This run uses the ASAP7 PDK with modified .lib files. The gates' delay, capacitance and power values were changed, so the results differ from those of the original ASAP7. The other PDK files (.lef, .gds, wire RC) are unchanged.

**config.mk**
```make
export PLATFORM = asap7
export DESIGN_NAME = mdu_sched_flat
export DESIGN_NICKNAME = d
export VERILOG_FILES = /design/src/rtl/mdu_sched_if.sv /design/src/rtl/mdu_sched.sv /design/src/flat_wrapper.sv
export SDC_FILE = /design/constraint.sdc
export NUM_CORES = 1
export LEC_CHECK = 0
export ABC_AREA = 1
export BUFFER_PORTS_ARGS = -buffer_cell BUFx2_ASAP7_75t_R
export CORE_MARGIN = 1.5
export CORE_UTILIZATION = 30
export CORNER = WC
export DETAILED_ROUTE_END_ITERATION = 7
export PLACE_DENSITY = 0.59
export SLEW_MARGIN = 20
export SYNTH_ARGS = -nofsm -noshare
export SYNTH_HDL_FRONTEND = slang
export SYNTH_SLANG_ARGS = --single-unit
export TNS_END_PERCENT = 50
export WC_NLDM_LIB_FILES = /design/modified/asap7sc7p5t_AO_RVT_SS_nldm_211120.lib /design/modified/asap7sc7p5t_INVBUF_RVT_SS_nldm_220122.lib /design/modified/asap7sc7p5t_OA_RVT_SS_nldm_211120.lib /design/modified/asap7sc7p5t_SIMPLE_RVT_SS_nldm_211120.lib /design/modified/asap7sc7p5t_SEQ_RVT_SS_nldm_220123.lib
```
**constraint.sdc**
```tcl
# times in ps, capacitances in fF
create_clock -name clk -period 505 [get_ports clk]
set_input_delay 50.5 -clock clk [delete_from_list [all_inputs] [get_ports clk]]
set_output_delay 50.5 -clock clk [all_outputs]
set_load 1 [all_outputs]
```
**src/rtl/mdu_sched_if.sv**
```systemverilog
// mdu_sched_if: execute-stage request, multiply/divide unit handshake and
// HI/LO write-back signals of the mul/div sequencing controller.
// master = surrounding pipeline and units, slave = mdu_sched.
interface mdu_sched_if #(
    parameter int DATA_W = 32,
    parameter int CNT_W  = 6
);
    logic                req_valid;
    logic                req_is_div;
    logic                req_sign;
    logic [DATA_W-1:0]   req_a;
    logic [DATA_W-1:0]   req_b;
    logic                flush;
    logic                is_busbusy;
    logic                stall_o;
    logic                mul_start;
    logic                div_start;
    logic                op_sign;
    logic [DATA_W-1:0]   op_a;
    logic [DATA_W-1:0]   op_b;
    logic                mul_done;
    logic [2*DATA_W-1:0] mul_result;
    logic                div_done;
    logic [2*DATA_W-1:0] div_result;
    logic                hilo_we;
    logic [DATA_W-1:0]   hi_wdata;
    logic [DATA_W-1:0]   lo_wdata;
    logic [CNT_W-1:0]    last_lat;

    modport master (
        output req_valid, req_is_div, req_sign, req_a, req_b,
        output flush, is_busbusy,
        output mul_done, mul_result, div_done, div_result,
        input  stall_o, mul_start, div_start, op_sign, op_a, op_b,
        input  hilo_we, hi_wdata, lo_wdata, last_lat
    );

    modport slave (
        input  req_valid, req_is_div, req_sign, req_a, req_b,
        input  flush, is_busbusy,
        input  mul_done, mul_result, div_done, div_result,
        output stall_o, mul_start, div_start, op_sign, op_a, op_b,
        output hilo_we, hi_wdata, lo_wdata, last_lat
    );
endinterface

```
**src/rtl/mdu_sched.sv**
```systemverilog
// mdu_sched: sequencing controller for the shared multi-cycle multiply/divide
// unit behind the execute stage. Accepts one request, pulses the selected
// unit's start, waits for its done, buffers {hi,lo} and writes HI/LO when the
// bus is free. Flushed operations are drained and their result discarded.
// Optional build macro: MDU_DIV0_FAST_EN -- a divide by zero bypasses the
// divider and writes hi = dividend, lo = all-ones directly.
module mdu_sched #(
    parameter int DATA_W = 32,
    parameter int CNT_W  = 6
) (
    input  logic       clk,
    input  logic       reset,
    mdu_sched_if.slave bus
);

    typedef enum logic [2:0] {
        S_IDLE,
        S_START,
        S_BUSY,
        S_WB,
        S_DRAIN
    } state_t;

    state_t              state;
    state_t              state_d;

    logic                is_div_q;
    logic                sign_q;
    logic [DATA_W-1:0]   a_q;
    logic [DATA_W-1:0]   b_q;
    logic [DATA_W-1:0]   hi_q;
    logic [DATA_W-1:0]   lo_q;
    logic [CNT_W-1:0]    cnt_q;
    logic [CNT_W-1:0]    lat_q;
    logic [CNT_W-1:0]    cnt_inc;

    logic                accept;
    logic                capture;
    logic                drop;
    logic                div0_fast;
    logic                unit_done;
    logic [2*DATA_W-1:0] unit_result;

    logic                stall;
    logic                mul_start;
    logic                div_start;
    logic                hilo_we;

`ifdef MDU_DIV0_FAST_EN
    assign div0_fast = bus.req_is_div && (bus.req_b == '0);
`else
    assign div0_fast = 1'b0;
`endif

    // Only the unit that was started is listened to; the other one's done is ignored.
    assign unit_done   = is_div_q ? bus.div_done   : bus.mul_done;
    assign unit_result = is_div_q ? bus.div_result : bus.mul_result;

    // The done cycle itself counts, so last_lat is the START-to-done distance.
    assign cnt_inc = (cnt_q == '1) ? cnt_q : cnt_q + CNT_W'(1);

    // State register.
    always_ff @(posedge clk) begin
        if (reset) begin
            state <= S_IDLE;
        end else begin
            state <= state_d;
        end
    end

    // Next-state and control decode.
    always_comb begin
        state_d   = state;
        stall     = 1'b0;
        mul_start = 1'b0;
        div_start = 1'b0;
        hilo_we   = 1'b0;
        accept    = 1'b0;
        capture   = 1'b0;
        drop      = 1'b0;
        case (state)
            S_IDLE: begin
                stall = bus.req_valid;
                if (bus.req_valid && !bus.flush) begin
                    accept  = 1'b1;
                    state_d = div0_fast ? S_WB : S_START;
                end
            end
            S_START: begin
                stall     = 1'b1;
                mul_start = !is_div_q;
                div_start = is_div_q;
                state_d   = bus.flush ? S_DRAIN : S_BUSY;
            end
            S_BUSY: begin
                stall = 1'b1;
                if (bus.flush) begin
                    state_d = S_DRAIN;
                end else if (unit_done) begin
                    capture = 1'b1;
                    state_d = S_WB;
                end
            end
            S_WB: begin
                stall = bus.is_busbusy;
                if (bus.flush) begin
                    drop    = 1'b1;
                    state_d = S_IDLE;
                end else if (!bus.is_busbusy) begin
                    hilo_we = 1'b1;
                    state_d = S_IDLE;
                end
            end
            S_DRAIN: begin
                stall = bus.req_valid;
                if (unit_done) begin
                    state_d = S_IDLE;
                end
            end
            default: begin
                state_d = S_IDLE;
            end
        endcase
    end

    // Operand latch, latency counter and result buffer.
    always_ff @(posedge clk) begin
        if (reset) begin
            is_div_q <= 1'b0;
            sign_q   <= 1'b0;
            a_q      <= '0;
            b_q      <= '0;
            hi_q     <= '0;
            lo_q     <= '0;
            cnt_q    <= '0;
            lat_q    <= '0;
        end else begin
            if (accept) begin
                is_div_q <= bus.req_is_div;
                sign_q   <= bus.req_sign;
                a_q      <= bus.req_a;
                b_q      <= bus.req_b;
                cnt_q    <= '0;
                if (div0_fast) begin
                    hi_q  <= bus.req_a;
                    lo_q  <= '1;
                    lat_q <= '0;
                end
            end
            if (state == S_BUSY) begin
                cnt_q <= cnt_inc;
            end
            if (capture) begin
                hi_q  <= unit_result[2*DATA_W-1:DATA_W];
                lo_q  <= unit_result[DATA_W-1:0];
                lat_q <= cnt_inc;
            end
            if (drop) begin
                hi_q <= '0;
                lo_q <= '0;
            end
        end
    end

    assign bus.stall_o   = stall;
    assign bus.mul_start = mul_start;
    assign bus.div_start = div_start;
    assign bus.hilo_we   = hilo_we;
    assign bus.op_sign   = sign_q;
    assign bus.op_a      = a_q;
    assign bus.op_b      = b_q;
    assign bus.hi_wdata  = hi_q;
    assign bus.lo_wdata  = lo_q;
    assign bus.last_lat  = lat_q;

endmodule

```
**src/flat_wrapper.sv**
```systemverilog
// flat-port wrapper written by rule: the top's interface ports become plain ports
module mdu_sched_flat 
#(
    parameter int DATA_W = 32,
    parameter int CNT_W  = 6
)
  (clk, reset, bus_req_valid, bus_req_is_div, bus_req_sign, bus_req_a, bus_req_b, bus_flush, bus_is_busbusy, bus_mul_done, bus_mul_result, bus_div_done, bus_div_result, bus_stall_o, bus_mul_start, bus_div_start, bus_op_sign, bus_op_a, bus_op_b, bus_hilo_we, bus_hi_wdata, bus_lo_wdata, bus_last_lat);
  mdu_sched_if #(.DATA_W(DATA_W), .CNT_W(CNT_W)) bus_i ();
  input  logic clk;
  input  logic reset;
  input wire logic [$bits(bus_i.req_valid)-1:0] bus_req_valid;
  input wire logic [$bits(bus_i.req_is_div)-1:0] bus_req_is_div;
  input wire logic [$bits(bus_i.req_sign)-1:0] bus_req_sign;
  input wire logic [$bits(bus_i.req_a)-1:0] bus_req_a;
  input wire logic [$bits(bus_i.req_b)-1:0] bus_req_b;
  input wire logic [$bits(bus_i.flush)-1:0] bus_flush;
  input wire logic [$bits(bus_i.is_busbusy)-1:0] bus_is_busbusy;
  input wire logic [$bits(bus_i.mul_done)-1:0] bus_mul_done;
  input wire logic [$bits(bus_i.mul_result)-1:0] bus_mul_result;
  input wire logic [$bits(bus_i.div_done)-1:0] bus_div_done;
  input wire logic [$bits(bus_i.div_result)-1:0] bus_div_result;
  output wire logic [$bits(bus_i.stall_o)-1:0] bus_stall_o;
  output wire logic [$bits(bus_i.mul_start)-1:0] bus_mul_start;
  output wire logic [$bits(bus_i.div_start)-1:0] bus_div_start;
  output wire logic [$bits(bus_i.op_sign)-1:0] bus_op_sign;
  output wire logic [$bits(bus_i.op_a)-1:0] bus_op_a;
  output wire logic [$bits(bus_i.op_b)-1:0] bus_op_b;
  output wire logic [$bits(bus_i.hilo_we)-1:0] bus_hilo_we;
  output wire logic [$bits(bus_i.hi_wdata)-1:0] bus_hi_wdata;
  output wire logic [$bits(bus_i.lo_wdata)-1:0] bus_lo_wdata;
  output wire logic [$bits(bus_i.last_lat)-1:0] bus_last_lat;
  assign bus_i.req_valid = bus_req_valid;
  assign bus_i.req_is_div = bus_req_is_div;
  assign bus_i.req_sign = bus_req_sign;
  assign bus_i.req_a = bus_req_a;
  assign bus_i.req_b = bus_req_b;
  assign bus_i.flush = bus_flush;
  assign bus_i.is_busbusy = bus_is_busbusy;
  assign bus_i.mul_done = bus_mul_done;
  assign bus_i.mul_result = bus_mul_result;
  assign bus_i.div_done = bus_div_done;
  assign bus_i.div_result = bus_div_result;
  assign bus_stall_o = bus_i.stall_o;
  assign bus_mul_start = bus_i.mul_start;
  assign bus_div_start = bus_i.div_start;
  assign bus_op_sign = bus_i.op_sign;
  assign bus_op_a = bus_i.op_a;
  assign bus_op_b = bus_i.op_b;
  assign bus_hilo_we = bus_i.hilo_we;
  assign bus_hi_wdata = bus_i.hi_wdata;
  assign bus_lo_wdata = bus_i.lo_wdata;
  assign bus_last_lat = bus_i.last_lat;
  mdu_sched #(.DATA_W(DATA_W), .CNT_W(CNT_W)) u_core (.clk(clk), .reset(reset), .bus(bus_i));
endmodule
```
**asap7_excerpts/config.mk**
```make
# Excerpt of asap7/config.mk
# A value set with ?= is a default, which the design's own settings replace.
export DONT_USE_CELLS          = *x1p*_ASAP7* *xp*_ASAP7*
export DONT_USE_CELLS          += SDF* ICG*
export IO_PLACER_H             ?= M4
export IO_PLACER_V             ?= M5
export MIN_ROUTING_LAYER       ?= M2
export MIN_CLK_ROUTING_LAYER   ?= M4
export MAX_ROUTING_LAYER       ?= M7
```
**asap7_excerpts/tech.lef**
```lef
# Excerpt of asap7/lef/asap7_tech_1x_201209.lef
LAYER M2
  TYPE ROUTING ;
  DIRECTION HORIZONTAL ;
  WIDTH 0.018 ;
  PITCH 0.045 0.036 ;
END M2
LAYER M3
  TYPE ROUTING ;
  DIRECTION VERTICAL ;
  PITCH 0.036 ;
  WIDTH 0.018 ;
END M3
LAYER M4
  TYPE ROUTING ;
  DIRECTION HORIZONTAL ;
  PITCH 0.048 ;
  WIDTH 0.024 ;
END M4
LAYER M5
  TYPE ROUTING ;
  DIRECTION VERTICAL ;
  PITCH 0.048 ;
  WIDTH 0.024 ;
END M5
LAYER M6
  TYPE ROUTING ;
  DIRECTION HORIZONTAL ;
  PITCH 0.064 ;
  WIDTH 0.032 ;
END M6
LAYER M7
  TYPE ROUTING ;
  DIRECTION VERTICAL ;
  PITCH 0.064 ;
  WIDTH 0.032 ;
  TYPE ROUTING ;
  DIRECTION VERTICAL ;
END M7
# Excerpt of asap7/lef/asap7sc7p5t_28_R_1x_220121a.lef
SITE asap7sc7p5t
  CLASS CORE ;
  SIZE 0.054 BY 0.270 ;
END asap7sc7p5t
```
**asap7_excerpts/setRC.tcl**
```tcl
# Excerpt of asap7/setRC.tcl
# kohm/um and fF/um, for estimates until the routed wires are extracted.
set_layer_rc -layer M2 -resistance 4.62311E-02 -capacitance 1.84542E-01
set_layer_rc -layer M3 -resistance 3.63251E-02 -capacitance 1.53955E-01
set_layer_rc -layer M4 -resistance 2.03083E-02 -capacitance 1.89434E-01
set_layer_rc -layer M5 -resistance 1.93005E-02 -capacitance 1.71593E-01
set_layer_rc -layer M6 -resistance 1.18619E-02 -capacitance 1.76146E-01
set_layer_rc -layer M7 -resistance 1.25311E-02 -capacitance 1.47030E-01
set_wire_rc -signal -resistance 3.23151E-02 -capacitance 1.73323E-01
set_wire_rc -clock -resistance 5.13971E-02 -capacitance 1.44549E-01
```
**asap7_excerpts/modified/cells.lib**
```liberty
/* modified .lib: these are not the original PDK's values */
/* Excerpt of the modified library that the flow read. It holds, for a selection of cell families,
   the type with the most total area after synthesis of the first run. It also covers part of the
   worst setup path after synthesis of the first run. Delay tables are given for some arcs of that
   path, cut to the rows and columns near its slews and loads. The other tables are samples, cut to
   their first index points. All files have the units and conditions of the first. Other cells,
   attributes and tables are omitted. */
/* /design/modified/asap7sc7p5t_AO_RVT_SS_nldm_211120.lib (modified) */
library (asap7sc7p5t_AO_RVT_SS_nldm_211120) {
  delay_model : table_lookup;
  capacitive_load_unit (1,ff);
  leakage_power_unit : "1pW";
  time_unit : "1ps";
  voltage_unit : "1V";
  nom_voltage : 0.63;
  lu_table_template (delay_template_7x7_x1) {
    variable_1 : input_net_transition;
    variable_2 : total_output_net_capacitance;
  }
  cell (AO21x1_ASAP7_75t_R) {
    area : 0.08748;
    leakage_power () {
      value : 1180.72;
    }
    pin (Y) {
      direction : output;
      function : "(A1 * A2) + (B)";
      timing () {
        related_pin : "A1";
        timing_sense : positive_unate;
        timing_type : combinational;
        cell_rise (delay_template_7x7_x1) {
          index_1 ("5, 10, 20");
          index_2 ("0.72, 1.44");
          values ( \
            "29.1912, 35.4029", \
            "30.685, 36.9004", \
            "33.5742, 39.749" \
          );
        }
      }
    }
    pin (A1) {
      direction : input;
      capacitance : 0.488781;
      rise_capacitance : 0.488781;
      fall_capacitance : 0.481707;
    }
    pin (A2) {
      direction : input;
      capacitance : 0.501839;
      rise_capacitance : 0.501613;
      fall_capacitance : 0.501839;
    }
    pin (B) {
      direction : input;
      capacitance : 0.502684;
      rise_capacitance : 0.499074;
      fall_capacitance : 0.502684;
    }
  }
}
/* /design/modified/asap7sc7p5t_INVBUF_RVT_SS_nldm_220122.lib (modified) */
library (asap7sc7p5t_INVBUF_RVT_SS_nldm_211120) {
  lu_table_template (delay_template_7x7_x1) {
    variable_1 : input_net_transition;
    variable_2 : total_output_net_capacitance;
  }
  cell (BUFx2_ASAP7_75t_R) {
    area : 0.0729;
    leakage_power () {
      value : 1074.96;
    }
    pin (Y) {
      direction : output;
      function : "A";
      timing () {
        related_pin : "A";
        timing_sense : positive_unate;
        timing_type : combinational;
        cell_rise (delay_template_7x7_x1) {
          index_1 ("20, 40");
          index_2 ("1.44, 2.88, 5.76");
          values ( \
            "22.1238, 26.0261, 33.1815", \
            "27.1595, 31.077, 38.2391" \
          );
        }
      }
    }
    pin (A) {
      direction : input;
      capacitance : 0.54702;
      rise_capacitance : 0.54702;
      fall_capacitance : 0.546885;
    }
  }
  cell (BUFx3_ASAP7_75t_R) {
    area : 0.08748;
    pin (Y) {
      direction : output;
      function : "A";
      timing () {
        related_pin : "A";
        timing_sense : positive_unate;
        timing_type : combinational;
        cell_rise (delay_template_7x7_x1) {
          index_1 ("10, 20, 40");
          index_2 ("5.76, 11.52, 23.04");
          values ( \
            "25.0474, 34.4106, 52.7689", \
            "27.8032, 37.1632, 55.5235", \
            "32.7748, 42.1281, 60.5132" \
          );
        }
      }
    }
    pin (A) {
      direction : input;
      capacitance : 0.634724;
      rise_capacitance : 0.634668;
      fall_capacitance : 0.634724;
    }
  }
  cell (INVx1_ASAP7_75t_R) {
    area : 0.04374;
    leakage_power () {
      value : 311.15;
    }
    pin (Y) {
      direction : output;
      function : "!A";
      timing () {
        related_pin : "A";
        timing_sense : negative_unate;
        timing_type : combinational;
        cell_rise (delay_template_7x7_x1) {
          index_1 ("20, 40, 80");
          index_2 ("1.44, 2.88");
          values ( \
            "27.4395, 40.1624", \
            "36.7519, 50.5609", \
            "49.3221, 68.3959" \
          );
        }
      }
    }
    pin (A) {
      direction : input;
      capacitance : 0.61928;
      rise_capacitance : 0.61928;
      fall_capacitance : 0.61858;
    }
  }
}
/* /design/modified/asap7sc7p5t_OA_RVT_SS_nldm_211120.lib (modified) */
library (asap7sc7p5t_OA_RVT_SS_nldm_211120) {
  lu_table_template (delay_template_7x7_x1) {
    variable_1 : input_net_transition;
    variable_2 : total_output_net_capacitance;
  }
  power_lut_template (power_template_7x7_x1) {
    variable_1 : input_transition_time;
    variable_2 : total_output_net_capacitance;
  }
  cell (OA21x2_ASAP7_75t_R) {
    area : 0.10206;
    leakage_power () {
      value : 1123.06;
    }
    pin (Y) {
      direction : output;
      function : "(A1 * B) + (A2 * B)";
      timing () {
        related_pin : "A2";
        timing_sense : positive_unate;
        timing_type : combinational;
        cell_rise (delay_template_7x7_x1) {
          index_1 ("10, 20");
          index_2 ("1.44, 2.88");
          values ( \
            "33.9402, 40.2674", \
            "37.5226, 43.7855" \
          );
        }
      }
      internal_power () {
        related_pin : "B";
        when : "(!A1 * A2)";
        rise_power (power_template_7x7_x1) {
          index_1 ("5, 10");
          index_2 ("1.44, 2.88, 5.76");
          values ( \
            "0.224376, 0.234233, 0.243416", \
            "0.221237, 0.230746, 0.240088" \
          );
        }
      }
    }
    pin (A1) {
      direction : input;
      capacitance : 0.533525;
      rise_capacitance : 0.528664;
      fall_capacitance : 0.533525;
    }
    pin (A2) {
      direction : input;
      capacitance : 0.564641;
      rise_capacitance : 0.564641;
      fall_capacitance : 0.563831;
    }
    pin (B) {
      direction : input;
      capacitance : 0.552872;
      rise_capacitance : 0.552872;
      fall_capacitance : 0.546569;
    }
  }
}
/* /design/modified/asap7sc7p5t_SIMPLE_RVT_SS_nldm_211120.lib (modified) */
library (asap7sc7p5t_SIMPLE_RVT_SS_nldm_211120) {
  lu_table_template (delay_template_7x7_x1) {
    variable_1 : input_net_transition;
    variable_2 : total_output_net_capacitance;
  }
  power_lut_template (power_template_7x7_x1) {
    variable_1 : input_transition_time;
    variable_2 : total_output_net_capacitance;
  }
  cell (AND2x2_ASAP7_75t_R) {
    area : 0.08748;
    leakage_power () {
      value : 1332.49;
    }
    pin (Y) {
      direction : output;
      function : "(A * B)";
      internal_power () {
        related_pin : "B";
        rise_power (power_template_7x7_x1) {
          index_1 ("5, 10");
          index_2 ("1.44, 2.88, 5.76");
          values ( \
            "0.169395, 0.176776, 0.183331", \
            "0.167323, 0.174215, 0.180949" \
          );
        }
      }
    }
    pin (A) {
      direction : input;
      capacitance : 0.469871;
      rise_capacitance : 0.469871;
      fall_capacitance : 0.459012;
    }
    pin (B) {
      direction : input;
      capacitance : 0.514907;
      rise_capacitance : 0.514382;
      fall_capacitance : 0.514907;
    }
  }
  cell (AND3x1_ASAP7_75t_R) {
    area : 0.08748;
    pin (Y) {
      direction : output;
      function : "(A * B * C)";
      timing () {
        related_pin : "C";
        timing_sense : positive_unate;
        timing_type : combinational;
        cell_rise (delay_template_7x7_x1) {
          index_1 ("20, 40");
          index_2 ("0.72, 1.44");
          values ( \
            "27.3446, 31.6298", \
            "30.1007, 34.4025" \
          );
        }
      }
    }
    pin (A) {
      direction : input;
      capacitance : 0.576101;
      rise_capacitance : 0.574398;
      fall_capacitance : 0.576101;
    }
    pin (B) {
      direction : input;
      capacitance : 0.53669;
      rise_capacitance : 0.53669;
      fall_capacitance : 0.527083;
    }
    pin (C) {
      direction : input;
      capacitance : 0.53586;
      rise_capacitance : 0.53586;
      fall_capacitance : 0.524397;
    }
  }
  cell (AND4x2_ASAP7_75t_R) {
    area : 0.11664;
    pin (Y) {
      direction : output;
      function : "(A * B * C * D)";
      timing () {
        related_pin : "A";
        timing_sense : positive_unate;
        timing_type : combinational;
        cell_rise (delay_template_7x7_x1) {
          index_1 ("20, 40, 80");
          index_2 ("1.44, 2.88, 5.76, 11.52");
          values ( \
            "37.5859, 42.9982, 51.7775, 66.8336", \
            "41.7632, 47.1475, 55.9391, 70.9767", \
            "50.033, 55.4374, 64.2455, 79.2795" \
          );
        }
      }
    }
    pin (A) {
      direction : input;
      capacitance : 0.579514;
      rise_capacitance : 0.579084;
      fall_capacitance : 0.579514;
    }
    pin (B) {
      direction : input;
      capacitance : 0.535652;
      rise_capacitance : 0.535652;
      fall_capacitance : 0.525639;
    }
    pin (C) {
      direction : input;
      capacitance : 0.531842;
      rise_capacitance : 0.531842;
      fall_capacitance : 0.520877;
    }
    pin (D) {
      direction : input;
      capacitance : 0.550398;
      rise_capacitance : 0.550398;
      fall_capacitance : 0.538187;
    }
  }
  cell (NAND2x1_ASAP7_75t_R) {
    area : 0.08748;
    leakage_power () {
      value : 581.343;
    }
    pin (Y) {
      direction : output;
      function : "(!A) + (!B)";
      timing () {
        related_pin : "A";
        timing_sense : negative_unate;
        timing_type : combinational;
        cell_rise (delay_template_7x7_x1) {
          index_1 ("5, 10, 20");
          index_2 ("0.72, 1.44");
          values ( \
            "13.8885, 18.2924", \
            "15.414, 19.8557", \
            "18.6964, 23.1111" \
          );
        }
      }
    }
    pin (A) {
      direction : input;
      capacitance : 0.971144;
      rise_capacitance : 0.971144;
      fall_capacitance : 0.937041;
    }
    pin (B) {
      direction : input;
      capacitance : 0.970666;
      rise_capacitance : 0.97057;
      fall_capacitance : 0.970666;
    }
  }
  cell (NOR2x1_ASAP7_75t_R) {
    area : 0.08748;
    leakage_power () {
      value : 757.417;
    }
    pin (Y) {
      direction : output;
      function : "(!A * !B)";
      timing () {
        related_pin : "A";
        timing_sense : negative_unate;
        timing_type : combinational;
        cell_rise (delay_template_7x7_x1) {
          index_1 ("5, 10");
          index_2 ("0.72, 1.44, 2.88");
          values ( \
            "12.1319, 16.1775, 24.1803", \
            "13.5518, 17.6274, 25.6632" \
          );
        }
      }
    }
    pin (A) {
      direction : input;
      capacitance : 0.874391;
      rise_capacitance : 0.849176;
      fall_capacitance : 0.874391;
    }
    pin (B) {
      direction : input;
      capacitance : 0.888758;
      rise_capacitance : 0.888758;
      fall_capacitance : 0.887156;
    }
  }
  cell (OR3x1_ASAP7_75t_R) {
    area : 0.08748;
    leakage_power () {
      value : 480.696;
    }
    pin (Y) {
      direction : output;
      function : "(A) + (B) + (C)";
      timing () {
        related_pin : "A";
        timing_sense : positive_unate;
        timing_type : combinational;
        cell_rise (delay_template_7x7_x1) {
          index_1 ("5, 10");
          index_2 ("0.72, 1.44");
          values ( \
            "15.0156, 18.8196", \
            "16.3769, 20.1996" \
          );
        }
      }
    }
    pin (A) {
      direction : input;
      capacitance : 0.719424;
      rise_capacitance : 0.719424;
      fall_capacitance : 0.718455;
    }
    pin (B) {
      direction : input;
      capacitance : 0.669283;
      rise_capacitance : 0.660645;
      fall_capacitance : 0.669283;
    }
    pin (C) {
      direction : input;
      capacitance : 0.669965;
      rise_capacitance : 0.658262;
      fall_capacitance : 0.669965;
    }
  }
}
/* /design/modified/asap7sc7p5t_SEQ_RVT_SS_nldm_220123.lib (modified) */
library (asap7sc7p5t_SEQ_RVT_SS_nldm_220123) {
  lu_table_template (delay_template_7x7) {
    variable_1 : input_net_transition;
    variable_2 : total_output_net_capacitance;
  }
  power_lut_template (passive_power_template_7x1) {
    variable_1 : input_transition_time;
  }
  cell (DFFHQNx1_ASAP7_75t_R) {
    area : 0.2916;
    leakage_power () {
      value : 2361.18;
    }
    pin (QN) {
      direction : output;
      function : "IQN";
      timing () {
        related_pin : "CLK";
        timing_sense : non_unate;
        timing_type : rising_edge;
        cell_fall (delay_template_7x7) {
          index_1 ("5, 10");
          index_2 ("1.44, 2.88, 5.76, 11.52");
          values ( \
            "87.2942, 102.072, 123.587, 158.842", \
            "89.3379, 104.131, 125.651, 160.901" \
          );
        }
      }
    }
    pin (CLK) {
      direction : input;
      capacitance : 0.379642;
      rise_capacitance : 0.379582;
      fall_capacitance : 0.379642;
      internal_power () {
        when : "(!D * !QN)";
        fall_power (passive_power_template_7x1) {
          index_1 ("5, 10");
          values ( \
            "0.667927, 0.664815" \
          );
        }
      }
    }
    pin (D) {
      direction : input;
      capacitance : 0.446017;
      rise_capacitance : 0.446017;
      fall_capacitance : 0.440858;
    }
    ff (IQN,IQNN) {
      clocked_on : "CLK";
      next_state : "!D";
    }
  }
}
```
The following results are with the modified .lib, not the original.
Word level (Yosys, flattened, before mapping)
Cells that the tools add are included.
{"block": "word_totals", "output_inout_bits": 139, "ff_bits": 145, "word_cells": 57}
{"block": "op_classes", "muxes": 29, "n_eq_ne": 9, "reduce_logical": 9, "n_addsub": 1}
{"op": "32-bit two-way mux", "n": 2}
{"op": "64-bit two-way mux", "n": 1}
{"op": "6-bit two-way mux", "n": 4}
{"op": "3-bit two-way mux", "n": 7}
{"op": "3-bit case mux with 5 select lines", "n": 1}
{"op": "1-bit two-way mux", "n": 13}
{"op": "6-bit by 1-bit adder with 6-bit output (second input constant)", "n": 1}
{"op": "3-bit by 2-bit equality test with 1-bit output (second input constant)", "n": 2}
{"op": "6-bit equality test (second input constant)", "n": 1}
{"op": "2-bit OR reduction", "n": 3}
{"op": "2-bit by 1-bit inequality test with 1-bit output (second input constant)", "n": 2}
{"op": "4-bit AND reduction", "n": 1}
{"op": "3-bit by 1-bit equality test with 1-bit output (second input constant)", "n": 1}
{"op": "3-bit equality test (second input constant)", "n": 1}
{"op": "3-bit logical NOT", "n": 1}
{"op": "3-bit by 2-bit inequality test with 1-bit output (second input constant)", "n": 1}
{"op": "3-bit inequality test (second input constant)", "n": 1}
{"op": "1-bit case mux with 3 select lines", "n": 1}
{"op": "1-bit logical NOT", "n": 2}
{"op": "2-bit nonzero test", "n": 1}
{"op": "1-bit logical AND", "n": 1}

Depth between registers and ports, before layout
Gate-level depths: netlist of the first run.
{"block": "depth", "depth_word": 6, "mapped_depth": 8}

Worst setup path after synthesis of the first run
OpenSTA, ideal clock, no wires.
{"block": "synth_path", "path_kind": "register -> register", "start": "register u_core.state[1]", "end": "register u_core.hi_q[21], in the netlist u_core.bus.hi_wdata[21]", "setup_ps": 32.1, "arrival_time_ps": 338.7, "period_less_slack_ps": 370.8, "path_slack_ps": 134.2, "path_stages_with_launch": 7, "required_time_ps": 472.9, "cell_sequence": "DFFHQNx1 INVx1 AND4x2 BUFx3 BUFx2 AND3x1 OA21x2"}
{"block": "synth_via", "elab_chain_cells": 3, "elab_cells_between_ends": 5, "cone_classes": "eq/ne: 2; mux: 2; reduce/logical: 1"}
{"item": "start: declaration", "line_no": "mdu_sched.sv:24", "text": "state_t state;"}
{"item": "start signal: assignment", "line_no": "mdu_sched.sv:67", "text": "state <= state_d;"}
{"item": "3-bit by 2-bit equality test with 1-bit output", "line_no": "mdu_sched.sv:81", "text": "case (state)"}
{"item": "1-bit two-way mux", "line_no": "mdu_sched.sv:81"}
{"item": "2-bit OR reduction (no line)"}
{"item": "end signal: assignment", "line_no": "mdu_sched.sv:145", "text": "hi_q <= bus.req_a;"}
{"item": "end signal: assignment", "line_no": "mdu_sched.sv:154", "text": "hi_q <= unit_result[2*DATA_W-1:DATA_W];"}
{"item": "end: declaration", "line_no": "mdu_sched.sv:31", "text": "logic [DATA_W-1:0] hi_q;"}
Parallel ways exist; a longest one is shown, timed or not.
A chain may end at the register's enable or synchronous reset.

Worst setup path after layout of the first run
{"block": "layout_path", "start": "register u_core.is_div_q", "end": "output port bus_div_start"}
{"block": "layout_via", "elab_chain_cells": 1}
{"item": "start: declaration", "line_no": "mdu_sched.sv:27", "text": "logic is_div_q;"}
{"item": "start signal: assignment", "line_no": "mdu_sched.sv:139", "text": "is_div_q <= bus.req_is_div;"}
{"item": "1-bit two-way mux", "line_no": "mdu_sched.sv:81"}
{"item": "end: declaration", "line_no": "flat_wrapper.sv:24", "text": "output wire logic [$bits(bus_i.div_start)-1:0] bus_div_start;"}
Every way passes these cells.

Use of the excerpt's cells after synthesis of the first run
{"lib_cell": "DFFHQNx1", "n": 145, "total_area_um2": 42.282}
{"lib_cell": "OA21x2", "n": 197, "total_area_um2": 20.106}
{"lib_cell": "AND2x2", "n": 109, "total_area_um2": 9.535}
{"lib_cell": "AO21x1", "n": 73, "total_area_um2": 6.386}
{"lib_cell": "INVx1", "n": 146, "total_area_um2": 6.386}
{"lib_cell": "AND3x1", "n": 72, "total_area_um2": 6.299}
{"lib_cell": "BUFx2", "n": 58, "total_area_um2": 4.228}
{"lib_cell": "NOR2x1", "n": 21, "total_area_um2": 1.837}
{"lib_cell": "NAND2x1", "n": 9, "total_area_um2": 0.787}
{"lib_cell": "OR3x1", "n": 5, "total_area_um2": 0.437}
{"lib_cell": "BUFx3", "n": 4, "total_area_um2": 0.350}
{"lib_cell": "AND4x2", "n": 1, "total_area_um2": 0.117}
{"lib_cell": "types not in the excerpt (11)", "n": 60, "total_area_um2": 8.398}
{"lib_cell": "total", "n": 900, "total_area_um2": 107.148}

Worst setup path after synthesis of the first run, arc by arc
OpenSTA, ideal clock, no wires.
{"block": "synth_path_start", "path_kind": "register -> register", "launch_clk_at_ps": 0.0}
{"lib_cell": "DFFHQNx1", "pins": "CLK -> QN", "edge_in_out": "rise -> fall", "input_slew_ps": 0.0, "fanout": 6, "output_load_fF": 3.63, "arc_delay_ps": 105.6, "t_out_ps": 105.6}
{"lib_cell": "INVx1", "pins": "A -> Y", "edge_in_out": "fall -> rise", "input_slew_ps": 69.9, "fanout": 3, "output_load_fF": 2.17, "arc_delay_ps": 55.1, "t_out_ps": 160.7}
{"lib_cell": "AND4x2", "pins": "A -> Y", "edge_in_out": "rise -> rise", "input_slew_ps": 66.9, "fanout": 4, "output_load_fF": 3.61, "arc_delay_ps": 55.0, "t_out_ps": 215.7}
{"lib_cell": "BUFx3", "pins": "A -> Y", "edge_in_out": "rise -> rise", "input_slew_ps": 31.5, "fanout": 10, "output_load_fF": 5.78, "arc_delay_ps": 30.7, "t_out_ps": 246.3}
{"lib_cell": "BUFx2", "pins": "A -> Y", "edge_in_out": "rise -> rise", "input_slew_ps": 24.9, "fanout": 10, "output_load_fF": 5.36, "arc_delay_ps": 33.4, "t_out_ps": 279.8}
{"lib_cell": "AND3x1", "pins": "C -> Y", "edge_in_out": "rise -> rise", "input_slew_ps": 32.3, "fanout": 1, "output_load_fF": 0.56, "arc_delay_ps": 28.1, "t_out_ps": 307.9}
{"lib_cell": "OA21x2", "pins": "A2 -> Y", "edge_in_out": "rise -> rise", "input_slew_ps": 13.5, "fanout": 1, "output_load_fF": 0.45, "arc_delay_ps": 30.8, "t_out_ps": 338.7}
{"block": "synth_path_end", "arrival_time_ps": 338.7, "required_time_ps": 472.9, "path_slack_ps": 134.2}

The following results are with the modified .lib, not the original.
==> flow_metrics.py, run 1 <==
metrics = {
    "outcome": {
        "run_status": "finished, final reports clean",
    },
    "grt": {
        "grt_max_degree": 68,
        "grt_pass1_vias": 8454,
        "grt_usage_pct": 7.381,
        "grt_pass1_wl_microns": 4543,
        "grt_remaining_overflow": 0,
    },
    "die": {
        "start_util_pct": 30.52,
        "die_y_microns": 21.90,
        "placementRows": 69,
        "die_area_sq_um": 479.5,
        "pin_count": 340,
        "die_w_microns": 21.90,
        "placeableCoreArea_sq_um": 351.1,
    },
    "yosys": {
        "seq_area_frac_synth_pct": 39.46,
        "synth_area_sq_um": 107.1,
        "yosysWarnings": 1,
        "syn_inst": 900,
        "synth_nets": 1101,
        "ys_seq_elements": 145,
        "ys_types": 23,
        "avgSynthCellArea_sq_um": 0.1191,
    },
    "route": {
        "routed_wl_microns": 3036,
        "first_pass_iters": 4,
        "ant_nets": 0,
        "drc": 0,
        "routed_via_density": 6.238,
        "vias": 8864,
        "drtIter0Drc": 122,
        "detail_route.wl_per_cell_microns": 2.137,
    },
    "clock_tree": {
        "cts_resized": 0,
        "clkTransAtPathRegs_ps": 16,
        "postCtsSetupBuffers": 0,
        "tritoncts": "built",
        "cts_made_buffers": 17,
        "holdBufCountCts": 66,
        "cts_buffer_depth": 2,
        "clkSinkCount": 145,
        "insertion_delay_ps": 90,
        "htree_levels": 4,
        "cts-root-buf": "BUFx4",
    },
    "final_layout": {
        "areaGrowthSynthToFinish_pct": 31.86,
        "seq_area_sq_um": 42.31,
        "fillCellCount": 1800,
        "stdcell_area_sq_um": 141.3,
        "antenna_cells": 0,
        "fin_nets": 1473,
        "drive_gt1_share_pct": 61.73,
        "multiInputGateArea_sq_um": 52.46,
    },
    "worst_setup_path": {
        "cp_slowest_cell": "DFFHQNx3",
        "r2r_cells": 7,
        "startpoint_type": "register",
        "worstReg2RegEnd": "u_core.bus.hi_wdata[3]",
        "r2r-start": "u_core.is_div_q",
        "cpLargestDelayFamily": "flip-flops",
        "cp-startpoint": "u_core.is_div_q",
        "worstPathRequired_ps": 455,
        "cp-endpoint": "bus_div_start",
        "critPathArrivalTime_ps": 398,
        "crit_path_end_kind": "output pin",
        "critPathKind": "reg -> out",
        "crit_buf_inv": 3,
        "path_max_fanout": 66,
        "critical_path_depth": 4,
        "slowest_delay_ps": 134,
        "ff2ff_setup_slack_ps": 63,
        "crit_chain": "INVx4, BUFx3, AND4x1, BUFx2",
    },
    "worst_hold_path": {
        "hold_path_class": "in -> reg",
        "worstHoldStart": "reset",
    },
    "power": {
        "leakagePower_nw": 1222,
        "power_density_nw_per_um2": 8604,
        "vdd_drop_max_uv": 2532,
        "power_mw": 1.216,
    },
    "sta": {
        "finalHoldWorstSlack_ps": 8.935,
        "worstMarginPinSlew_ps": 226.5,
        "period_share_pct": 88.86,
        "slew_headroom_pct": 29.23,
        "fin_ws_ps": 56.26,
        "setup_viol": 0,
        "final.setup.tns_ps": 0,
        "report.final.hold_viol_count": 0,
        "rsz0062_at_grt": "false",
        "slew_viol_final": 0,
        "fin_worst_skew_ps": 5.627,
        "fmax_ghz": 2.228,
        "period_minus_slack_ps": 448.7,
    },
    "placement": {
        "dp_slack_ps": 50.31,
        "place.gp.congestion": 0.5627,
        "place_area_sq_um": 131.7,
        "hpwlAfterDp_microns": 2236,
        "io_buffers": 339,
    },
    "job": {
        "cap_violations": 0,
    },
}
per-stage QoR:
step	utilization, %	instances
6_report	40.24	1421
5_1_grt	40.24	1421
2_1_floorplan	-	900
3_3_place_gp	37.50	1324
3_5_place_dp	37.50	1324
4_1_cts	40.15	1420
power by group:
group	internal, mW	total (mW)	switching [mW]	leakage [nW]
sequential	0.491	0.504	0.0124	283
combinational	0.253	0.409	0.155	891
clock	0.203	0.303	0.0992	48.1
total	0.948	1.22	0.266	1220
synth_stat cells (all sizes together):
cell,n,area [sq um]
AO221,1,0.1458
DFFHQN,145,42.28
OAI21,4,0.4666
OA21,197,20.11
AND2,137,13.62
NAND2,10,0.9331
AND3,72,6.299
NOR3,4,0.6415
BUF,67,5.774
INV,150,6.634
AND4,4,0.4228
OR3,5,0.4374
NOR2,21,1.837
AO21,73,6.386
AOI21,10,1.166
kinds of logic after synthesis:
logic type,synth area share (%)
simple gates,22.57
buf+inv,11.58
flops,39.46
compound gates,26.38
registers in the layout (all words and copies together), names as in the netlist:
signal,flops
u_core.bus.lo_wdata,32
u_core.is_div_q,1
u_core.cnt_q,6
u_core.bus.op_a,32
u_core.bus.last_lat,6
u_core.state,3
u_core.bus.op_b,32
u_core.bus.op_sign,1
u_core.bus.hi_wdata,32
final cells by class:
cell class	count	area share (%)
clock inverter	11	0.5366
timing repair buffer	420	22.15
inverter	150	4.757
clock buffer	19	2.632
sequential	145	29.95
tap	138	2.848
multi-input combinational	538	37.13
cell usage in the layout (no fill, tap or decap):
| cell type | count |
|---|---|
| AND2x4 | 28 |
| INVx1 | 145 |
| OAI21x1 | 4 |
| DFFHQNx1 | 144 |
| BUFx16f | 1 |
| AOI21x1 | 10 |
| AND4x2 | 1 |
| INVx3 | 8 |
| BUFx4 | 1 |
| AO221x1 | 1 |
| BUFx2 | 410 |
| BUFx6f | 3 |
| INVx2 | 5 |
| NAND2x1 | 9 |
| NAND2x2 | 1 |
| BUFx8 | 2 |
| AO21x1 | 73 |
| AND2x2 | 109 |
| OR3x1 | 5 |
| INVx4 | 3 |
| AND4x1 | 3 |
| NOR2x1 | 21 |
| DFFHQNx3 | 1 |
| BUFx3 | 5 |
| OA21x2 | 197 |
| NOR3x1 | 4 |
| BUFx10 | 17 |
| AND3x1 | 72 |
metal layers:
metal	vias up	global-route usage, %	routed length, microns
M7	-	0	0
M6	0	0	0
M5	0	2.589	156
M4	152	5.234	431
M3	580	12.20	1180
M2	4520	16.69	1268
M1	3612	-	-
how the worst min path moves through the flow:
stage,to,slack (ps),cells after the start
2_1_floorplan,u_core.bus.last_lat[0],63,2
3_3_place_gp,u_core.bus.op_a[26],87,2
3_5_place_dp,u_core.bus.op_b[15],88,2
4_1_cts,u_core.cnt_q[0],6,2
5_1_grt,u_core.bus.op_b[11],3,3
6_report,u_core.cnt_q[0],9,2
Power figures use the tool's default switching activity.
==> run 2: changes to the inputs <==
- ABC_AREA: 1 -> unset
The following results are with the modified .lib, not the original.
==> flow_metrics.py, run 2 <==
metrics = {
    "final_layout": {
        "layout_common_cells": "BUFx2, INVx1, DFFHQNx1",
        "fin_nets": 1340,
        "final_common_cell": "BUFx2",
        "seq_area_sq_um": 42.31,
        "multiInputGateArea_sq_um": 45.99,
        "drive_gt1_share_pct": 59.29,
        "antenna_cells": 0,
        "areaGrowthSynthToFinish_pct": 29.72,
        "fillCellCount": 1698,
    },
    "sta": {
        "finalHoldWorstSlack_ps": 6.560,
        "rsz0062_at_grt": "false",
        "final.setup.tns_ps": 0,
        "fin_worst_skew_ps": 6.296,
        "report.final.hold_viol_count": 0,
        "period_share_pct": 92.94,
        "setup_viol": 0,
        "worstMarginPinSlew_ps": 220.2,
        "period_minus_slack_ps": 469.3,
        "slew_headroom_pct": 31.18,
        "slew_viol_final": 0,
        "fmax_ghz": 2.131,
    },
    "die": {
        "placementRows": 67,
        "die_area_sq_um": 452.2,
        "die_w_microns": 21.27,
        "die_y_microns": 21.27,
        "placeableCoreArea_sq_um": 330.2,
        "start_util_pct": 30.31,
        "pin_count": 340,
    },
    "grt": {
        "grt_usage_pct": 7.603,
        "grt_remaining_overflow": 0,
        "grt_max_degree": 68,
        "grt_pass1_wl_microns": 4352,
        "grt_pass1_vias": 7655,
    },
    "worst_hold_path": {
        "hold_depth": 2,
        "worstHoldStart": "bus_flush",
        "hold_path_class": "in -> reg",
    },
    "yosys": {
        "ys_seq_elements": 145,
        "synth_top_flop_cell": "DFFHQNx1",
        "yosysWarnings": 1,
        "synth.most_common_cell": "INVx1",
        "avgSynthCellArea_sq_um": 0.1206,
        "synth_area_sq_um": 100.1,
        "synth_top_area_share_pct": 42.24,
        "synthTopCellsByCount": "INVx1, DFFHQNx1, OA211x2",
        "yosys-top-cells-area": "DFFHQNx1, OA211x2, INVx1",
        "syn_inst": 830,
        "ys_types": 25,
        "async_flop_share_pct": 0,
        "yosys.area.top_type": "DFFHQNx1",
        "seq_area_frac_synth_pct": 42.24,
        "synth_nets": 1031,
    },
    "route": {
        "ant_nets": 0,
        "drc": 0,
        "routed-wl-m3_microns": 1098,
        "routed_via_density": 6.586,
        "dr_wl_m4_microns": 428,
        "detail_route.wl_per_cell_microns": 2.299,
        "m2_length_microns": 1207,
        "routed_wl_microns": 2956,
        "drtIter0Drc": 216,
        "vias": 8470,
        "first_pass_iters": 4,
    },
    "clock_tree": {
        "cts-root-buf": "BUFx4",
        "tritoncts": "built",
        "cts_made_buffers": 17,
        "cts_buffer_depth": 2,
        "clkSinkCount": 145,
        "insertion_delay_ps": 90,
        "clkTransAtPathRegs_ps": 16,
        "cts_resized": 0,
        "htree_levels": 4,
    },
    "power": {
        "leakagePower_nw": 1010,
        "power_density_nw_per_um2": 8416,
        "vdd_drop_max_uv": 2937,
    },
    "outcome": {
        "run_status": "finished, final reports clean",
    },
    "worst_setup_path": {
        "crit_path_end_kind": "output pin",
        "critPathKind": "reg -> out",
        "worstReg2RegEnd": "u_core.bus.last_lat[3]",
        "critPathArrivalTime_ps": 419,
        "worstPathRequired_ps": 455,
        "cp-endpoint": "bus_div_start",
        "startpoint_type": "register",
        "r2r_cells": 6,
        "ff2ff_setup_slack_ps": 45,
        "path_max_fanout": 66,
        "r2r-start": "u_core.is_div_q",
        "cp-startpoint": "u_core.is_div_q",
    },
    "placement": {
        "io_buffers": 339,
        "hpwlAfterDp_microns": 2178,
        "place.gp.congestion": 0.5701,
    },
    "job": {
        "cap_violations": 0,
    },
}
==> run 2: cell count changes in the layout (fill, tap and decap cells not counted), sizes merged, moves of 4 or more <==
cell	delta
AND3	-63
NOR3	-4
OR3	+67
AND2	-65
OA21	-189
NOR2	-9
OAI21	-4
BUF	-61
OA211	+138
OR2	+68
AND4	-4
AOI21	-7
==> run 2: per-layer routing <==
metal	part of all wire, %	vias up	GRT usage, %
M1	-	3364	-
M2	41	4328	17.56
M3	37	592	11.54
M4	14	186	5.247
M5	7.5	0	3.734
M6	0	0	0
M7	0	-	0
==> run 2: kinds of logic after synthesis <==
kind of cell | synth area share (%)
DFF | 42.24
AOI/OAI and AO/OA | 24.03
xor gates and xnor gates | 0.1602
and+or+nand+nor | 21.75
buffers and inverters | 11.81
==> run 2: worst min path at each step <==
stage / to / slack [ps]
final: u_core.state[2] / 7
after global routing: u_core.state[2] / 2
after CTS: u_core.state[2] / 2
after detailed placement: u_core.cnt_q[2] / 89
after global placement: u_core.cnt_q[1] / 88
after floorplan: u_core.state[2] / 66
==> run 2: cell type report <==
type / instances / area share [%]
Inverter: 148 / 5.053
Tap cell: 134 / 3.010
Timing Repair Buffer: 357 / 20.28
Multi-Input combinational cell: 470 / 35.42
Sequential cell: 145 / 32.59
Clock buffer: 21 / 2.976
Clock inverter: 11 / 0.6738
==> run 2: metrics by stage <==
step                setup WS, ps  area [sq um]  power (mW)  utilization [%]  std cells
detailed placement         52.77         125.0      0.7892            37.87       1253
finish                     35.66         129.8       1.093            39.32       1286
floorplan                  138.8         100.1      0.7098                -        830
global route               7.408         129.8       1.122            39.32       1286
global placement           54.13         125.0      0.7898            37.87       1253
CTS                        13.59         129.8       1.100            39.32       1286
==> run 2: critical path: stages, from the launching register on <==
cell      delay (ps)
DFFHQNx3         149
INVx4             30
BUFx3             72
AND3x1            50
BUFx2             23
==> run 2: what timing repair did <==
action | 4_1_cts | 5_1_grt
hold buffers | 1 | 0
setup buffers | 0 | 0
endpoints found under the hold margin | 5 | 0
==> run 2: power breakdown <==
| group | total (mW) | internal, mW | switching, mW |
|---|---|---|---|
| Sequential | 0.486 | 0.474 | 0.0114 |
| Clock | 0.314 | 0.211 | 0.103 |
| Combinational | 0.293 | 0.181 | 0.111 |
| Total | 1.09 | 0.866 | 0.226 |
==> run 3: changes to the inputs <==
- CORE_UTILIZATION: 30 -> 50
- PLACE_DENSITY: 0.59 -> 0.87
The following results are with the modified .lib, not the original.
==> flow_metrics.py, run 3 (same netlist as run 2, synthesis figures left out) <==
metrics = {
    "worst_hold_path": {
        "whs_endpoint": "u_core.state[2]",
        "hold_path_class": "in -> reg",
        "worstHoldStart": "bus_flush",
        "hold_depth": 2,
    },
    "route": {
        "routed_via_density": 6.827,
        "routed_wl_microns": 2705,
        "ant_nets": 0,
        "drc": 0,
        "vias": 8561,
        "first_pass_iters": 4,
        "detail_route.wl_per_cell_microns": 2.157,
        "drtIter0Drc": 216,
    },
    "clock_tree": {
        "postCtsSetupBuffers": 0,
        "clkTransAtPathRegs_ps": 16,
        "tritoncts": "built",
        "cts_buffer_depth": 2,
        "cts-root-buf": "BUFx4",
        "htree_levels": 4,
        "insertion_delay_ps": 88,
        "clkSinkCount": 145,
        "holdBufCountCts": 1,
        "cts_resized": 0,
        "cts_made_buffers": 17,
    },
    "worst_setup_path": {
        "startpoint_type": "register",
        "path_max_fanout": 51,
        "crit_path_end_kind": "register",
        "crit_buf_inv": 1,
        "ff2ff_setup_slack_ps": 43,
        "crit_chain": "AND2x2, AOI21x1, BUFx5, OR2x2, NAND2x1, OA211x2",
        "r2r-start": "u_core.is_div_q",
        "critPathArrivalTime_ps": 539,
        "worstPathRequired_ps": 582,
        "slowest_delay_ps": 146,
        "cp_slowest_cell": "DFFHQNx3",
        "r2r_cells": 6,
        "critPathKind": "reg -> reg",
        "worstReg2RegEnd": "u_core.bus.last_lat[3]",
        "cpLargestDelayFamily": "flip-flops",
    },
    "sta": {
        "fin_worst_skew_ps": 5.225,
        "worstMarginPinSlew_ps": 225.4,
        "rsz0062_at_grt": "false",
        "setup_viol": 0,
        "slew_viol_final": 0,
        "report.final.hold_viol_count": 0,
        "period_minus_slack_ps": 461.6,
        "slew_headroom_pct": 29.58,
        "fmax_ghz": 2.166,
        "final.setup.tns_ps": 0,
        "period_share_pct": 91.40,
    },
    "final_layout": {
        "fin_nets": 1340,
        "final_common_cell": "BUFx2",
        "drive_gt1_share_pct": 59.29,
        "layout_common_cells": "BUFx2, INVx1, DFFHQNx1",
        "antenna_cells": 0,
        "fillCellCount": 1040,
        "areaGrowthSynthToFinish_pct": 29.45,
        "utilization_pct": 66.76,
    },
    "die": {
        "start_util_pct": 51.57,
        "die_w_microns": 17.15,
        "placeableCoreArea_sq_um": 194.1,
        "pin_count": 340,
        "die_y_microns": 17.15,
        "die_area_sq_um": 294.1,
        "placementRows": 51,
    },
    "power": {
        "power_mw": 1.091,
        "switching_power_uw": 235.0,
        "power_density_nw_per_um2": 8421,
        "leakagePower_nw": 1009,
        "p_int_uw": 855.0,
        "combPwrFrac_pct": 26.8,
        "clockPowerShare_pct": 28.9,
        "seq_power_share_pct": 44.3,
        "vdd_drop_max_uv": 5061,
        "swShare_pct": 21.54,
    },
    "placement": {
        "hpwlAfterDp_microns": 2056,
        "place.gp.congestion": 0.5695,
        "io_buffers": 339,
    },
    "grt": {
        "grt_remaining_overflow": 0,
        "grt_usage_pct": 10.86,
        "grt_pass1_wl_microns": 4184,
        "grt_pass1_vias": 7995,
        "grt_max_degree": 67,
    },
    "outcome": {
        "run_status": "finished, final reports clean",
    },
    "job": {
        "cap_violations": 0,
    },
}
-- run 3: changes by cell type in the layout (fill, tap and decap cells not counted), sizes merged --
cell | previous run | this run
BUF | 378 | 374
CKINVDC | 0 | 3
INV | 159 | 160
-- run 3: through the flow --
| stage | setup WS, ps | hold slack (ps) | instance area, sq um | cells |
|---|---|---|---|---|
| floorplan | 138.8 | 66.27 | 100.1 | 830 |
| global placement | 64.14 | 87.29 | 124.0 | 1221 |
| detailed placement | 63.99 | 87.83 | 124.0 | 1221 |
| CTS | 26.95 | 2.864 | 129.6 | 1254 |
| global route | 18.43 | 2.366 | 129.6 | 1254 |
| finish | 43.41 | 6.717 | 129.6 | 1254 |
-- run 3: worst max path at each step --
stage                              end             from  depth (start not counted)  slack, ps
2_1_floorplan          u_core.state[1]  u_core.is_div_q                          5        139
3_3_place_gp   u_core.bus.hi_wdata[12]  u_core.is_div_q                          5         64
3_5_place_dp   u_core.bus.hi_wdata[12]  u_core.is_div_q                          5         64
4_1_cts                  bus_div_start  u_core.is_div_q                          4         27
5_1_grt                  bus_div_start  u_core.is_div_q                          4         18
6_report        u_core.bus.last_lat[3]  u_core.is_div_q                          6         43
-- run 3: per-layer routing --
| layer | GRT usage (%) | wire length (microns) | vias up |
|---|---|---|---|
| M2 | 21.28 | 881 | 4314 |
| M1 | - | - | 3364 |
| M6 | 0 | 0 | 0 |
| M3 | 19.99 | 1207 | 644 |
| M5 | 6.602 | 265 | 0 |
| M7 | 0 | 0 | - |
| M4 | 5.908 | 350 | 239 |
-- run 3: cell type report --
class                      count  area [sq um]  share of cell area (%)
multi-input combinational    470         45.99                   35.49
sequential                   145         42.31                   32.65
timing repair buffer         357         26.26                   20.27
inverter                     148         6.561                   5.064
clock buffer                  17         3.368                   2.599
tap                          102         2.974                   2.295
clock inverter                15         2.114                   1.632
-- run 3: power by group through the flow --
stage | registers, mW | clock network (mW) | logic [mW]
2_1_floorplan | 0.492 | 0 | 0.217
3_3_place_gp | 0.494 | 0 | 0.290
3_5_place_dp | 0.495 | 0 | 0.292
4_1_cts | 0.484 | 0.317 | 0.293
5_1_grt | 0.484 | 0.326 | 0.305
6_report | 0.484 | 0.315 | 0.293
